$ cat config.mk
export PLATFORM = ihp-sg13g2
export DESIGN_NAME = rgb_pwm_cmd_fsm
export DESIGN_NICKNAME = d
export VERILOG_FILES = /design/src/rtl/rgb_cmd_pkg.sv /design/src/rtl/rgb_pwm_channel.sv /design/src/rtl/rgb_pwm_cmd_fsm.sv
export SDC_FILE = /design/constraint.sdc
export NUM_CORES = 1
export LEC_CHECK = 0
export ABC_AREA = 1
export BUFFER_PORTS_ARGS = -buffer_cell sg13g2_buf_2
export CAP_MARGIN = 20
export CORE_ASPECT_RATIO = 2
export CORE_MARGIN = 24
export CORE_UTILIZATION = 60
export DETAILED_ROUTE_END_ITERATION = 7
export PLACE_DENSITY = 0.89
export RECOVER_POWER = 100
export SLEW_MARGIN = 10
export SYNTH_ARGS = -nofsm -noshare
export SYNTH_HDL_FRONTEND = slang
export SYNTH_SLANG_ARGS = --single-unit
$ cat constraint.sdc
create_clock -name clk_i -period 1.7 [get_ports clk_i]
set_input_delay 0.51 -clock clk_i [delete_from_list [all_inputs] [get_ports clk_i]]
set_output_delay 0.51 -clock clk_i [all_outputs]
set_load 0.05 [all_outputs]
$ cat src/rtl/rgb_cmd_pkg.sv
// Shared definitions for the RGB PWM command parser: ASCII codes, parser
// states, colour bit positions and the hex-digit decoder.
package rgb_cmd_pkg;

  localparam logic [7:0] ASC_R_UC = 8'h52;
  localparam logic [7:0] ASC_R_LC = 8'h72;
  localparam logic [7:0] ASC_G_UC = 8'h47;
  localparam logic [7:0] ASC_G_LC = 8'h67;
  localparam logic [7:0] ASC_B_UC = 8'h42;
  localparam logic [7:0] ASC_B_LC = 8'h62;
  localparam logic [7:0] ASC_X    = 8'h58;
  localparam logic [7:0] ASC_U    = 8'h55;
  localparam logic [7:0] ASC_CR   = 8'h0D;
  localparam logic [7:0] ASC_LF   = 8'h0A;
  localparam logic [7:0] ASC_SP   = 8'h20;
  localparam logic [7:0] ASC_0    = 8'h30;
  localparam logic [7:0] ASC_9    = 8'h39;

  typedef enum logic [1:0] {
    IDLE,
    HEX_HI,
    HEX_LO
  } state_e;

  localparam logic [1:0] COL_R = 2'd2;
  localparam logic [1:0] COL_G = 2'd1;
  localparam logic [1:0] COL_B = 2'd0;

  typedef struct packed {
    logic       valid;
    logic [3:0] nib;
  } hex_t;

  function automatic hex_t hex_decode(input logic [7:0] c);
    hex_t h;
    h.valid = 1'b1;
    h.nib   = '0;
    if (c >= ASC_0 && c <= ASC_9) begin
      h.nib = c[3:0];
    end else if ((c >= 8'h41 && c <= 8'h46) || (c >= 8'h61 && c <= 8'h66)) begin
      // 'A'/'a' have low nibble 1, so +9 maps them onto 10..15
      h.nib = c[3:0] + 4'd9;
    end else begin
      h.valid = 1'b0;
    end
    return h;
  endfunction

endpackage

$ cat src/rtl/rgb_pwm_channel.sv
// One RGB LED: compares the shared PWM counter against three duties and
// registers the resulting drive bits.
module rgb_pwm_channel
  import rgb_cmd_pkg::*;
#(
  parameter int unsigned PWM_BITS = 8
) (
  input  logic                clk_i,
  input  logic                rst_ni,
  input  logic [PWM_BITS-1:0] cnt_i,
  input  logic [PWM_BITS-1:0] duty_r_i,
  input  logic [PWM_BITS-1:0] duty_g_i,
  input  logic [PWM_BITS-1:0] duty_b_i,
  output logic [2:0]          rgb_o
);

  logic [2:0] rgb_q, rgb_d;

  always_comb begin
    rgb_d        = '0;
    rgb_d[COL_R] = (cnt_i < duty_r_i);
    rgb_d[COL_G] = (cnt_i < duty_g_i);
    rgb_d[COL_B] = (cnt_i < duty_b_i);
  end

  always_ff @(posedge clk_i or negedge rst_ni) begin
    if (!rst_ni) begin
      rgb_q <= '0;
    end else begin
      rgb_q <= rgb_d;
    end
  end

  assign rgb_o = rgb_q;

endmodule

$ cat src/rtl/rgb_pwm_cmd_fsm.sv
// ASCII command parser driving NUM_CH RGB LEDs with per-colour PWM duty.
// Define RGB_PWM_SHADOW_EN for shadowed duties loaded at counter wrap or by 'U'.
module rgb_pwm_cmd_fsm
  import rgb_cmd_pkg::*;
#(
  parameter int unsigned NUM_CH   = 4,
  parameter int unsigned PWM_BITS = 8,
  parameter int unsigned PRESCALE = 1
) (
  input  logic                  clk_i,
  input  logic                  rst_ni,
  input  logic                  cmd_valid_i,
  input  logic [7:0]            cmd_i,
  output logic [3*NUM_CH-1:0]   rgb_o,
  output logic                  err_o,
  output logic                  busy_o
);

  localparam int unsigned PRE_W = (PRESCALE > 1) ? $clog2(PRESCALE) : 1;
  localparam logic [PRE_W-1:0]    PRE_MAX  = PRE_W'(PRESCALE - 1);
  localparam logic [PWM_BITS-1:0] CNT_MAX  = PWM_BITS'((1 << PWM_BITS) - 2);
  localparam logic [3:0]          NUM_CH_L = 4'(NUM_CH);

  typedef logic [PWM_BITS-1:0] duty_t;

  state_e                         state_q, state_d;
  logic [3:0]                     chan_q, chan_d;
  logic [1:0]                     col_q, col_d;
  logic [3:0]                     nib_q, nib_d;
  logic                           err_q, err_d;
  logic [3*NUM_CH-1:0][PWM_BITS-1:0] wr_q, wr_d;
  logic [3*NUM_CH-1:0][PWM_BITS-1:0] act;
  logic [PRE_W-1:0]               pre_q, pre_d;
  duty_t                          cnt_q, cnt_d;
  logic                           step, wrap;
  hex_t                           hx;
  duty_t                          wval;
`ifdef RGB_PWM_SHADOW_EN
  logic                           load_now;
`endif

  always_comb begin
    step  = (pre_q == PRE_MAX);
    wrap  = step && (cnt_q == CNT_MAX);
    pre_d = step ? '0 : pre_q + 1'b1;
    cnt_d = cnt_q;
    if (step) cnt_d = wrap ? '0 : cnt_q + 1'b1;
  end

  always_comb begin
    state_d  = state_q;
    chan_d   = chan_q;
    col_d    = col_q;
    nib_d    = nib_q;
    err_d    = 1'b0;
    wr_d     = wr_q;
    hx       = hex_decode(cmd_i);
    wval     = duty_t'({nib_q, hx.nib} >> (8 - PWM_BITS));
`ifdef RGB_PWM_SHADOW_EN
    load_now = 1'b0;
`endif
    if (cmd_valid_i) begin
      unique case (state_q)
        IDLE: begin
          if (cmd_i >= ASC_0 && cmd_i <= ASC_9) begin
            if (cmd_i[3:0] < NUM_CH_L) chan_d = cmd_i[3:0];
            else                       err_d  = 1'b1;
          end else if (cmd_i == ASC_R_UC || cmd_i == ASC_R_LC) begin
            col_d   = COL_R;
            state_d = HEX_HI;
          end else if (cmd_i == ASC_G_UC || cmd_i == ASC_G_LC) begin
            col_d   = COL_G;
            state_d = HEX_HI;
          end else if (cmd_i == ASC_B_UC || cmd_i == ASC_B_LC) begin
            col_d   = COL_B;
            state_d = HEX_HI;
          end else if (cmd_i == ASC_X) begin
            wr_d = '0;
          end else if (cmd_i == ASC_CR || cmd_i == ASC_LF || cmd_i == ASC_SP) begin
            state_d = IDLE;
`ifdef RGB_PWM_SHADOW_EN
          end else if (cmd_i == ASC_U) begin
            load_now = 1'b1;
`endif
          end else begin
            err_d = 1'b1;
          end
        end
        HEX_HI: begin
          if (hx.valid) begin
            nib_d   = hx.nib;
            state_d = HEX_LO;
          end else begin
            err_d   = 1'b1;
            state_d = IDLE;
          end
        end
        HEX_LO: begin
          state_d = IDLE;
          if (hx.valid) begin
            for (int unsigned c = 0; c < NUM_CH; c++) begin
              for (int unsigned k = 0; k < 3; k++) begin
                if (chan_q == 4'(c) && col_q == 2'(k)) wr_d[3*c+k] = wval;
              end
            end
          end else begin
            err_d = 1'b1;
          end
        end
        default: state_d = IDLE;
      endcase
    end
  end

  always_ff @(posedge clk_i or negedge rst_ni) begin
    if (!rst_ni) begin
      state_q <= IDLE;
      chan_q  <= '0;
      col_q   <= COL_R;
      nib_q   <= '0;
      err_q   <= 1'b0;
      wr_q    <= '0;
      pre_q   <= '0;
      cnt_q   <= '0;
    end else begin
      state_q <= state_d;
      chan_q  <= chan_d;
      col_q   <= col_d;
      nib_q   <= nib_d;
      err_q   <= err_d;
      wr_q    <= wr_d;
      pre_q   <= pre_d;
      cnt_q   <= cnt_d;
    end
  end

`ifdef RGB_PWM_SHADOW_EN
  logic [3*NUM_CH-1:0][PWM_BITS-1:0] act_q;

  // Loading from wr_d lets a write landing on the wrap edge take effect at once
  always_ff @(posedge clk_i or negedge rst_ni) begin
    if (!rst_ni) begin
      act_q <= '0;
    end else if (wrap || load_now) begin
      act_q <= wr_d;
    end
  end

  assign act = act_q;
`else
  assign act = wr_q;
`endif

  for (genvar c = 0; c < NUM_CH; c++) begin : g_ch
    rgb_pwm_channel #(
      .PWM_BITS (PWM_BITS)
    ) u_ch (
      .clk_i    (clk_i),
      .rst_ni   (rst_ni),
      .cnt_i    (cnt_q),
      .duty_r_i (act[3*c+2]),
      .duty_g_i (act[3*c+1]),
      .duty_b_i (act[3*c]),
      .rgb_o    (rgb_o[3*c +: 3])
    );
  end

  assign err_o  = err_q;
  assign busy_o = (state_q != IDLE);

endmodule

# Word level (Yosys, flattened, before mapping)
# Index checks and enable logic that the tools add are counted.
# word_totals
register_bits	130
in_bits	11
output_inout_bits	14
word_cells	176
# op_classes
n_addsub	3
magnitude_cmp	19
eq_ne	38
mux	46
bitwise_logic	2
reduce_logical	45
# ops
op	n
$mux 96	6
$pmux 96 s2	1
$reduce_and 9->1	12
$mux 8	13
$lt 8x8->1	12
$eq 8x7->1 const B	7
$ne 2x2->1 const B	18
$mux 2	10
$eq 8x4->1 const B	2
$ge 8x7->1 const B	2
$le 8x7->1 const B	2
$logic_and 1x1->1	16
$mux 1	12
$reduce_and 4->1	3
$ne 5x5->1 const B	2
$add 8x1->8 const B	1
$eq 4x2->1 const B	2
$eq 8x6->1 const B	1
$eq 8x8->1 const B	1
$ge 8x6->1 const B	1
$le 8x6->1 const B	1
$mux 4	2
$logic_or 1x1->1	6
$add 4x4->4 const B	1
other kinds (14)	19

# Logic depth before layout (Yosys ltp)
# Gate-level depths: netlist (run 1).
# logic_depth
depth_word	11
ltp_mapped	12
depth_no_buf	11

# Modules after synthesis
# A second synthesis (run 1) with hierarchy kept.
# unflattened
hier_cells	991
hier_area_um2	13506.7
# modules_own_cells
module	n_inst	cells_each	area_per_inst_um2	seq_area_each_um2
rgb_pwm_cmd_fsm	1	647	10206.0	5731.7
rgb_pwm_channel	4	86	825.2	147.0

# Least setup slack after synthesis (run 1)
# No wires, ideal clock.
# synth_timing
path_type	input to register
from	input cmd_i[3]
to	register wr_q, in the netlist act[2]
setup_ns	0.117
arrival_time_ns	1.360
required_time_ns	1.583
path_slack_ns	0.224
path_stages	11
path_cell_list	buf_4 > nor3_2 > nand2_2 > nand3_1 > buf_2 > nand2_2 > buf_8 > nor2b_2 > buf_4 > nand2_1 > nand2_1
# synth_via
elab_chain_cells	8
word_cells_on_any_way	34
# synth_lines
element	line	text
start, declared	rgb_pwm_cmd_fsm.sv:13	input logic [7:0] cmd_i,
$ge 8x7->1 or $le 8x7->1 (tied branches)	rgb_cmd_pkg.sv:40	end else if ((c >= 8'h41 && c <= 8'h46) || (c >= 8'h61 && c <= 8'h66)) begin
$logic_and 1x1->1	rgb_cmd_pkg.sv:40	
$logic_or 1x1->1	rgb_cmd_pkg.sv:40	
$mux 4	rgb_cmd_pkg.sv:40	
$mux 4	rgb_cmd_pkg.sv:38	if (c >= ASC_0 && c <= ASC_9) begin
$mux 8	rgb_pwm_cmd_fsm.sv:103	if (chan_q == 4'(c) && col_q == 2'(k)) wr_d[3*c+k] = wval;
$mux 96	rgb_pwm_cmd_fsm.sv:100	if (hx.valid) begin
$pmux 96 s2	rgb_pwm_cmd_fsm.sv:63	unique case (state_q)
end signal, assigned	rgb_pwm_cmd_fsm.sv:131	wr_q <= wr_d;
end, declared	rgb_pwm_cmd_fsm.sv:31	logic [3*NUM_CH-1:0][PWM_BITS-1:0] wr_q, wr_d;
# Parallel ways exist; a longest one is shown, timed or not. The select of a mux whose other input is x is not followed.
# A chain may end at the register's enable or synchronous reset.

# Worst setup path after layout (run 1)
# layout_timing
from	register state_q[1]
to	output busy_o
# layout_via
elab_chain_cells	1
# layout_lines
element	line	text
start, declared	rgb_pwm_cmd_fsm.sv:26	state_e state_q, state_d;
start signal, assigned	rgb_pwm_cmd_fsm.sv:126	state_q <= state_d;
$reduce_bool 2->1	rgb_pwm_cmd_fsm.sv:169	assign busy_o = (state_q != IDLE);
end, declared	rgb_pwm_cmd_fsm.sv:16	output logic busy_o
# No other way between the ends.

==> results.py, run 1 <==
metrics = {
    "cells_and_area": {
        "fill_cells": 979,
        "antennaDiodeCount": 0,
        "fin_cells": 1077,
        "layout_commonest_cell": "nand2_1",
        "fin_area_mm2": 0.01477,
        "layout-drive-gt1-share": 0.08357,
        "final_cell_mix": "436 x nand2_1, 129 x dfrbpq_1, 97 x inv_1, 85 x buf_1, 77 x nor2_1",
        "num-nets-final": 1089,
        "areaGrowthSynthToFinish_pct": 14.56,
    },
    "power_and_ir_drop": {
        "p_clk_frac": 0.475,
        "p_seq_frac": 0.504,
        "comb_power_share": 0.021,
        "p_leak_nw": 485.7,
        "ir_drop_uv": 7115,
        "p_per_area_mw_per_mm2": 558.0,
        "power.total_mw": 8.243,
        "p_int_mw": 6.974,
        "switching_share": 0.1538,
        "switchingPower_mw": 1.268,
    },
    "placed_design": {
        "place_inst": 1027,
        "place.gp.congestion": 0.4805,
        "dp_hpwl_um": 18660,
        "io_buffers": 24,
        "dpl-instance-area_mm2": 0.01334,
    },
    "global_routing": {
        "gr-usage-all-layers": 0.09698,
        "grt_pass1_wl_um": 43220,
        "grt_remaining_overflow": 0,
        "first_global_vias": 6501,
        "antenna_found_initial": 0,
        "grt_max_degree": 17,
    },
    "clock_tree": {
        "cts.sinks": 129,
        "cts.htree.levels": 5,
        "cts_hold_buf": 0,
        "post_cts_resized": 0,
        "clk_path_buf_depth": 3,
        "clock_latency_ns": 0.37,
        "cts_tree": "built",
        "clkTransAtPathRegs_ns": 0.03,
        "cts_root_buffer": "buf_8",
        "postCtsSetupBuffers": 0,
        "cts_buffers": 49,
    },
    "job": {
        "cap_violations": 0,
    },
    "yosys": {
        "ys_seq_elements": 129,
        "avgSynthCellArea_um2": 13.26,
        "synthCells": 972,
        "yosysSeqAreaShare": 0.4902,
        "ys_warn_count": 1,
        "syn_nets": 983,
        "synthesis.area_mm2": 0.01289,
        "yosysUniqueCellTypes": 28,
    },
    "critical_path": {
        "start_kind": "flip-flop",
        "arrival_ns": 1.02,
        "path_class": "flip-flop to output port",
        "cp-end-kind": "output port",
        "required_ns": 1.19,
        "path_max_fanout": 5,
    },
    "timing": {
        "rsz0062_at_grt": "false",
        "worst_pin_slew_ns": 0.3811,
        "tns_ns": 0,
        "fin_crit_sh": 0.8974,
        "clock-skew-final_ns": 0.006741,
        "period_minus_slack_ns": 1.526,
        "setup_viol": 0,
        "fin_hold_ws_ns": 0.2879,
        "relSlewSlack": 0.8480,
        "drv_fanout": 1,
        "max_freq_ghz": 0.6555,
        "slew_violations": 0,
        "hold_violations": 0,
    },
    "routing": {
        "drt_iter0_drc": 621,
        "vias": 6825,
        "wl_per_cell_um": 25.27,
        "wirelength_um": 27220,
        "drt_pass1_iterations": 4,
        "ant_nets": 0,
        "avgViaCountPerCell": 6.337,
        "drc_errors": 0,
    },
    "die": {
        "tapCellCount": 0,
        "coreArea_mm2": 0.02107,
        "start_util": 0.6121,
        "die_h_um": 255.3,
        "die_area_mm2": 0.03872,
        "rows": 54,
        "die_w_um": 151.7,
        "ioPinCount": 25,
    },
    "run_status": {
        "violations": "fanout limit",
        "status": "finished, violations left",
    },
    "min_path": {
        "hold_path_class": "flip-flop to flip-flop",
    },
}
-- registers in the layout, indices dropped and copies added (netlist names) --
name and cells:
act 96, chan_q 4, cnt_q 8, col_q 2, err_o 1, g_ch.u_ch.rgb_o 12, nib_q 4, state_q 2
-- cells by family (layout without fill, tap and decap cells) --
kind of cell / count (synthesis) / in the layout / share of synthesized area
and+or+nand+nor: 595 / 595 / 0.3537
buffers and inverters: 152 / 257 / 0.07896
DFF: 129 / 129 / 0.4902
AOI/OAI and AO/OA: 89 / 89 / 0.06926
xor gates and xnor gates: 7 / 7 / 0.007882
-- power by group through the flow --
stage	Sequential (mW)	Clock (mW)	Combinational, mW
floorplan	4.19	0	0.0804
global placement	4.19	0	0.165
detailed placement	4.19	0	0.169
CTS	4.16	3.92	0.172
global route	4.16	4.08	0.189
finish	4.16	3.92	0.171
-- critical path, cell delays in order (launching register included) --
cell      delay, ns
dfrbpq_1       0.22
nor2_1         0.14
inv_1          0.09
buf_1          0.19
-- cell type report --
cell class	instances	area, µm²	share of cell area
inverters	96	522.5	0.03538
multi-input cells	691	5536	0.3748
clock inverters	1	5.443	0.0003685
repair buffers	111	883.6	0.05982
clock buffers	49	1504	0.1018
flip-flops and latches	129	6320	0.4278
-- through the flow --
stage / util / setup slack (ns)
2_1_floorplan: - / 0.2236
3_5_place_dp: 0.6334 / 0.02343
5_1_grt: 0.7012 / 0.08052
6_report: 0.7012 / 0.1744
4_1_cts: 0.7051 / 0.1972
3_3_place_gp: 0.6334 / 0.03893
-- synth_stat cells --
cell | number | area, µm²
nand2_1 | 435 | 3157
buf_2 | 28 | 254.0
dfrbpq_1 | 129 | 6320
buf_8 | 1 | 23.59
nand4_1 | 1 | 10.89
nor3_2 | 2 | 32.66
xor2_1 | 3 | 43.55
nand3_1 | 18 | 163.3
o21ai_1 | 32 | 290.3
nor2_1 | 77 | 558.8
a21oi_2 | 1 | 14.52
xnor2_1 | 4 | 58.06
nor2_2 | 4 | 43.55
nand2_2 | 3 | 32.66
nand3b_1 | 6 | 76.20
nor2b_1 | 13 | 117.9
and2_1 | 5 | 45.36
or2_1 | 1 | 9.072
nor4_2 | 1 | 21.77
nand2b_2 | 1 | 14.52
a22oi_1 | 45 | 488.2
a21oi_1 | 11 | 99.79
inv_1 | 96 | 522.5
buf_1 | 24 | 174.2
nand2b_1 | 13 | 117.9
nor2b_2 | 6 | 76.20
buf_4 | 3 | 43.55
nor3_1 | 9 | 81.65
-- worst paths after layout --
path	depth (start not counted)	endpoint	slack, ns	start
min	2	nib_q[1]$_DFFE_PN0P_	0.29	nib_q[1]$_DFFE_PN0P_
min reg2reg	2	nib_q[1]$_DFFE_PN0P_	0.29	nib_q[1]$_DFFE_PN0P_
max	3	busy_o	0.17	state_q[1]$_DFFE_PN0P_
max reg2reg	6	cnt_q[1]$_DFF_PN0_	0.31	cnt_q[2]$_DFF_PN0_
max in group asynchronous	3	act[16]$_DFFE_PN0P_	0.64	rst_ni
min in group asynchronous	1	g_ch[1].u_ch.rgb_o[1]$_DFF_PN0_	0.53	rst_ni
-- layer usage --
layer   wire length, µm  part of all wire  vias to the layer above  global-route usage
Metal3             9679              0.36                      370              0.1194
Metal4             2934              0.11                        0             0.01366
Metal1                -                 -                     3317                   -
Metal2            14600              0.54                     3138              0.2758
Metal5                0                 0                        -                   0
No activity file was read; power rests on OpenSTA's default activity.
==> inputs of run 2 (changes only) <==
--- a/config.mk
+++ b/config.mk
@@ -5,7 +5,7 @@
 export SDC_FILE = /design/constraint.sdc
 export NUM_CORES = 1
 export LEC_CHECK = 0
-export ABC_AREA = 1
+export ABC_AREA = 0
 export BUFFER_PORTS_ARGS = -buffer_cell sg13g2_buf_2
 export CAP_MARGIN = 20
 export CORE_ASPECT_RATIO = 2
@@ -13,8 +13,9 @@
 export CORE_UTILIZATION = 60
 export DETAILED_ROUTE_END_ITERATION = 7
 export PLACE_DENSITY = 0.89
-export RECOVER_POWER = 100
+export RECOVER_POWER = 50
 export SLEW_MARGIN = 10
 export SYNTH_ARGS = -nofsm -noshare
 export SYNTH_HDL_FRONTEND = slang
+export SYNTH_HIERARCHICAL = 1
 export SYNTH_SLANG_ARGS = --single-unit
==> run 2 against run 1 <==
- the run still ends with fanout limit unresolved
- combinational power increased by 92%
- hold slack gained 0.0034 ns
- clock skew is 0.0037 ns higher
- fmax grew 0.12%
- flip-flop and latch count did not move
- clock-buffer cell count is the same
- cell count shrank 12%
- largest cell class unchanged
- highest routed layer unchanged
==> results.py, run 2 <==
metrics = {
    "routing": {
        "vias": 6675,
        "wl_metal4_um": 3368,
        "wirelength_um": 27310,
        "wl_metal3_um": 9287,
        "wl_per_cell_um": 28.96,
        "drt_iter0_drc": 734,
        "ant_nets": 0,
        "avgViaCountPerCell": 7.078,
        "drt_pass1_iterations": 4,
        "wl_metal2_um": 14650,
        "drc_errors": 0,
    },
    "yosys": {
        "synth_top_cell_by_area": "dfrbpq_1",
        "yosysSeqAreaShare": 0.4879,
        "yosysUniqueCellTypes": 36,
        "synthesis.area_mm2": 0.01295,
        "synth_common_cells": "129 x dfrbpq_1, 122 x o21ai_1, 105 x inv_1",
        "yosysTopAreaCellShare": 0.4879,
        "synthCells": 800,
        "avgSynthCellArea_um2": 16.19,
        "synthFlopType": "dfrbpq_1",
        "syn_nets": 811,
        "ys_seq_elements": 129,
        "synth_area_leaders": "dfrbpq_1 49%, o21ai_1 8.5%, mux2_1 7.6%",
        "ys_warn_count": 7,
        "yosysMostFrequentCell": "dfrbpq_1",
    },
    "timing": {
        "relSlewSlack": 0.7953,
        "rsz0062_at_grt": "false",
        "max_freq_ghz": 0.6563,
        "worst_pin_slew_ns": 0.5133,
        "slew_violations": 0,
        "tns_ns": 0,
        "period_minus_slack_ns": 1.524,
        "fin_ws_ns": 0.1762,
        "hold_violations": 0,
        "drv_fanout": 1,
        "setup_viol": 0,
        "clock-skew-final_ns": 0.01041,
        "fin_crit_sh": 0.8963,
    },
    "clock_tree": {
        "cts_root_buffer": "buf_8",
        "clkTransAtPathRegs_ns": 0.03,
        "post_cts_resized": 0,
        "cts_hold_buf": 0,
        "clock_latency_ns": 0.37,
        "cts.htree.levels": 5,
        "clk_path_buf_depth": 3,
        "postCtsSetupBuffers": 0,
        "cts_tree": "built",
        "cts_buffers": 49,
        "cts.sinks": 129,
    },
    "global_routing": {
        "antenna_found_initial": 0,
        "first_global_vias": 6095,
        "grt_remaining_overflow": 0,
        "grt_max_degree": 17,
        "gr-usage-all-layers": 0.09531,
        "grt_pass1_wl_um": 42320,
    },
    "cells_and_area": {
        "layout_commonest_cell": "dfrbpq_1",
        "fin_cells": 943,
        "areaGrowthSynthToFinish_pct": 16.67,
        "final_cell_mix": "129 x dfrbpq_1, 122 x o21ai_1, 107 x inv_1, 86 x buf_1, 74 x nand2_1",
        "layout-drive-gt1-share": 0.1166,
        "fill_cells": 819,
        "num-nets-final": 955,
        "antennaDiodeCount": 0,
        "largest_reg_flops": 96,
    },
    "critical_path": {
        "cp_cell_sequence": "inv_1, nor4_1, nand2_1, a22oi_1, buf_2, buf_1, o21ai_1",
        "cp-end-kind": "flip-flop",
        "path_class": "flip-flop to flip-flop",
        "path_max_fanout": 6,
        "start_kind": "flip-flop",
        "arrival_ns": 1.75,
        "slowest_stage": "nor4_1",
        "cp_slowest_stage_delay_ns": 0.40,
        "required_ns": 1.93,
    },
    "die": {
        "tapCellCount": 0,
        "die_w_um": 151.9,
        "rows": 54,
        "start_util": 0.6121,
        "coreArea_mm2": 0.02116,
        "ioPinCount": 25,
        "die_area_mm2": 0.03886,
        "die_h_um": 255.8,
    },
    "power_and_ir_drop": {
        "power.total_mw": 8.434,
        "p_leak_nw": 516.9,
        "ir_drop_uv": 7992,
        "p_per_area_mw_per_mm2": 558.1,
    },
    "placed_design": {
        "place_ws_ns": -0.02281,
        "place.gp.congestion": 0.4873,
        "dp_hpwl_um": 17840,
        "io_buffers": 24,
        "place_inst": 893,
    },
    "min_path": {
        "hold_path_class": "flip-flop to flip-flop",
    },
    "job": {
        "cap_violations": 0,
    },
    "run_status": {
        "status": "finished, violations left",
        "violations": "fanout limit",
    },
}
==> run 2: cell types whose count changed in the layout (fill, tap and decap cells not counted), moves of 10 or more <==
| cell | change |
|---|---|
| nor2_1 | -44 |
| a22oi_1 | -16 |
| nor2b_1 | +12 |
| nand2b_1 | +26 |
| nand3_1 | -12 |
| a221oi_1 | +27 |
| nand4_1 | +14 |
| mux2_1 | +54 |
| inv_1 | +10 |
| buf_2 | +17 |
| nand2_1 | -362 |
| o21ai_1 | +90 |
==> run 2: logic make-up after synthesis <==
| group | synth area share |
|---|---|
| xor+xnor | 0.01569 |
| simple gates | 0.1748 |
| buf+inv | 0.09258 |
| flops | 0.4879 |
| mux | 0.07564 |
| compound gates | 0.1534 |
==> run 2: critical path: cells and delay by family (launching register included) <==
family                 cells  cell delay (ns)
DFF                        1             0.23
and+or+nand+nor            2             0.57
buffers and inverters      3             0.35
AOI/OAI and AO/OA          2             0.24
==> run 2: worst paths after layout <==
check | startpoint | to | slack [ns] | cells past startpoint
max in group asynchronous | rst_ni | nib_q[2]$_DFFE_PN0P_ | 0.60 | 3
max reg2reg | chan_q[0]$_DFFE_PN0P_ | act[34]$_DFFE_PN0P_ | 0.18 | 7
min reg2reg | act[23]$_DFFE_PN0P_ | g_ch[0].u_ch/rgb_o[2]$_DFF_PN0_ | 0.29 | 2
min in group asynchronous | rst_ni | act[4]$_DFFE_PN0P_ | 0.53 | 1
max | chan_q[0]$_DFFE_PN0P_ | act[34]$_DFFE_PN0P_ | 0.18 | 7
min | act[23]$_DFFE_PN0P_ | g_ch[0].u_ch/rgb_o[2]$_DFF_PN0_ | 0.29 | 2
==> run 2: per-layer routing <==
| metal | track usage | part of all wire | vias to the layer above |
|---|---|---|---|
| Metal3 | 0.1103 | 0.34 | 464 |
| Metal1 | - | - | 3110 |
| Metal5 | 0 | 0 | - |
| Metal2 | 0.2799 | 0.54 | 3101 |
| Metal4 | 0.01428 | 0.12 | 0 |
==> run 2: cell type report <==
type	count	area (µm²)	area share
flip-flops and latches	129	6320	0.4181
clock inverters	1	5.443	0.0003601
clock buffers	49	1504	0.09952
repair buffers	137	1243	0.08223
multi-input cells	517	5436	0.3597
inverters	110	606.0	0.04010
==> run 2: power by group <==
part	total (mW)	internal, mW	switching [mW]
logic	0.329	0.126	0.203
clock network	3.92	2.78	1.13
registers	4.19	4.12	0.0636
==> run 2: per-stage QoR <==
step / instance area [µm²] / util / hold WS [ns]
3_3_place_gp: 13650 / 0.6448 / 0.2863
3_5_place_dp: 13650 / 0.6448 / 0.2861
5_1_grt: 15110 / 0.7142 / 0.3123
4_1_cts: 15160 / 0.7161 / 0.2906
6_report: 15110 / 0.7142 / 0.2913
2_1_floorplan: 12950 / - / 0.2698
==> inputs of run 3 (changes only) <==
==> constraint.sdc (replaced) <==
create_clock -name clk_i -period 1.7 [get_ports clk_i]
set_input_delay 0.34 -clock clk_i [delete_from_list [all_inputs] [get_ports clk_i]]
set_output_delay 0.34 -clock clk_i [all_outputs]
set_load 0.05 [all_outputs]
==> run 3 against run 2 <==
- the run still ends with fanout limit unresolved
- non-clock buffer count is 19 lower
- first-iteration DRC count decreased by 1.1%
- critical path type unchanged
- critical path depth down 1
- routed wire length shrank 4.6%
- largest cell class unchanged
==> results.py, run 3 (synthesized netlist as in run 2, its figures left out) <==
metrics = {
    "cells_and_area": {
        "layout_commonest_cell": "dfrbpq_1",
        "fin_area_mm2": 0.01479,
        "fill_cells": 900,
        "num-nets-final": 936,
        "layout-drive-gt1-share": 0.1017,
        "final_cell_mix": "129 x dfrbpq_1, 122 x o21ai_1, 107 x inv_1, 83 x buf_1, 74 x nand2_1",
        "largest_reg_flops": 96,
        "areaGrowthSynthToFinish_pct": 14.17,
        "fin_util": 0.6989,
        "antennaDiodeCount": 0,
    },
    "clock_tree": {
        "cts_buffers": 49,
        "post_cts_resized": 0,
        "cts_hold_buf": 0,
        "clkTransAtPathRegs_ns": 0.02,
        "clk_path_buf_depth": 3,
        "clock_latency_ns": 0.37,
        "postCtsSetupBuffers": 0,
        "cts_tree": "built",
        "cts_root_buffer": "buf_8",
        "cts.sinks": 129,
        "cts.htree.levels": 5,
    },
    "die": {
        "die_w_um": 151.9,
        "rows": 54,
        "ioPinCount": 25,
        "coreArea_mm2": 0.02116,
        "tapCellCount": 0,
        "die_h_um": 255.8,
        "die_area_mm2": 0.03886,
        "start_util": 0.6121,
    },
    "routing": {
        "drt_iter0_drc": 726,
        "vias": 6538,
        "avgViaCountPerCell": 7.076,
        "wl_per_cell_um": 28.21,
        "ant_nets": 0,
        "wl_metal2_um": 13550,
        "drt_pass1_iterations": 5,
        "drc_errors": 0,
        "wl_metal4_um": 3590,
        "wl_metal3_um": 8916,
        "wirelength_um": 26060,
    },
    "timing": {
        "period_minus_slack_ns": 1.504,
        "slew_violations": 0,
        "fin_crit_sh": 0.8850,
        "setup_viol": 0,
        "worst_pin_slew_ns": 0.4861,
        "fin_ws_ns": 0.1956,
        "drv_fanout": 1,
        "clock-skew-final_ns": 0.009916,
        "rsz0062_at_grt": "false",
        "fin_hold_ws_ns": 0.1553,
        "relSlewSlack": 0.8061,
        "max_freq_ghz": 0.6647,
        "hold_violations": 0,
    },
    "placed_design": {
        "place_ws_ns": -0.002388,
        "dpl-instance-area_mm2": 0.01329,
        "place.gp.congestion": 0.4785,
        "dp_hpwl_um": 16920,
        "io_buffers": 24,
    },
    "power_and_ir_drop": {
        "ir_drop_uv": 9726,
        "p_leak_nw": 517.0,
        "power.total_mw": 8.433,
        "p_per_area_mw_per_mm2": 570.2,
    },
    "global_routing": {
        "gr-usage-all-layers": 0.09211,
        "antenna_found_initial": 0,
        "first_global_vias": 5952,
        "grt_remaining_overflow": 0,
        "grt_pass1_wl_um": 41060,
        "grt_max_degree": 17,
    },
    "critical_path": {
        "cpLargestDelayFamily": "compound AO/OA/AOI/OAI gates",
        "arrival_ns": 1.74,
        "slowest_stage": "a22oi_1",
        "cp_slowest_stage_delay_ns": 0.28,
        "path_class": "flip-flop to flip-flop",
        "crit_buf_inv": 1,
        "path_max_fanout": 6,
        "start_kind": "flip-flop",
        "required_ns": 1.94,
        "cp_cell_sequence": "nor2b_2, nand2_1, a21o_2, buf_1, a22oi_1, mux2_1",
        "cp-end-kind": "flip-flop",
    },
    "min_path": {
        "hold_path_class": "input port to flip-flop",
    },
    "run_status": {
        "status": "finished, violations left",
        "violations": "fanout limit",
    },
    "job": {
        "cap_violations": 0,
    },
}
run 3: path summary, 6_finish.rpt:
kind | from | to | slack, ns | cells past startpoint
max | state_q[1]$_DFFE_PN0P_ | act[29]$_DFFE_PN0P_ | 0.20 | 6
max in group asynchronous | rst_ni | act[36]$_DFFE_PN0P_ | 0.82 | 3
min | cmd_valid_i | state_q[0]$_DFFE_PN0P_ | 0.16 | 2
min reg2reg | act[23]$_DFFE_PN0P_ | g_ch[0].u_ch/rgb_o[2]$_DFF_PN0_ | 0.30 | 2
min in group asynchronous | rst_ni | act[77]$_DFFE_PN0P_ | 0.49 | 2
max reg2reg | state_q[1]$_DFFE_PN0P_ | act[29]$_DFFE_PN0P_ | 0.20 | 6
run 3: where the power goes:
part | switching [mW] | internal (mW)
sequential | 0.0629 | 4.12
combinational | 0.193 | 0.121
clock | 1.15 | 2.79
total | 1.40 | 7.03
run 3: layer usage:
metal	up-vias	share of wire	global-route usage
Metal1	3086	-	-
Metal2	2975	0.52	0.2658
Metal3	475	0.34	0.1063
Metal4	2	0.14	0.01885
Metal5	-	0.00023	0
run 3: per-stage QoR:
| step | cells | TNS (ns) |
|---|---|---|
| 6_report | 924 | 0 |
| 5_1_grt | 924 | 0 |
| 4_1_cts | 924 | 0 |
| 3_5_place_dp | 874 | -0.002405 |
| 3_3_place_gp | 874 | 0 |
| 2_1_floorplan | 800 | 0 |
run 3: cell type report:
cell class | instances | area [µm²] | share of cell area
clock inverter | 1 | 5.443 | 0.0003680
clock buffer | 49 | 1504 | 0.1017
sequential | 129 | 6320 | 0.4273
multi-input combinational | 517 | 5436 | 0.3675
timing repair buffer | 118 | 919.9 | 0.06219
inverter | 110 | 606.0 | 0.04097
run 3: worst register-to-register path, stage delays in order, from the launching register on:
cell,delay (ns)
dfrbpq_1,0.20
nor2b_2,0.18
nand2_1,0.17
a21o_2,0.18
buf_1,0.14
a22oi_1,0.28
mux2_1,0.24
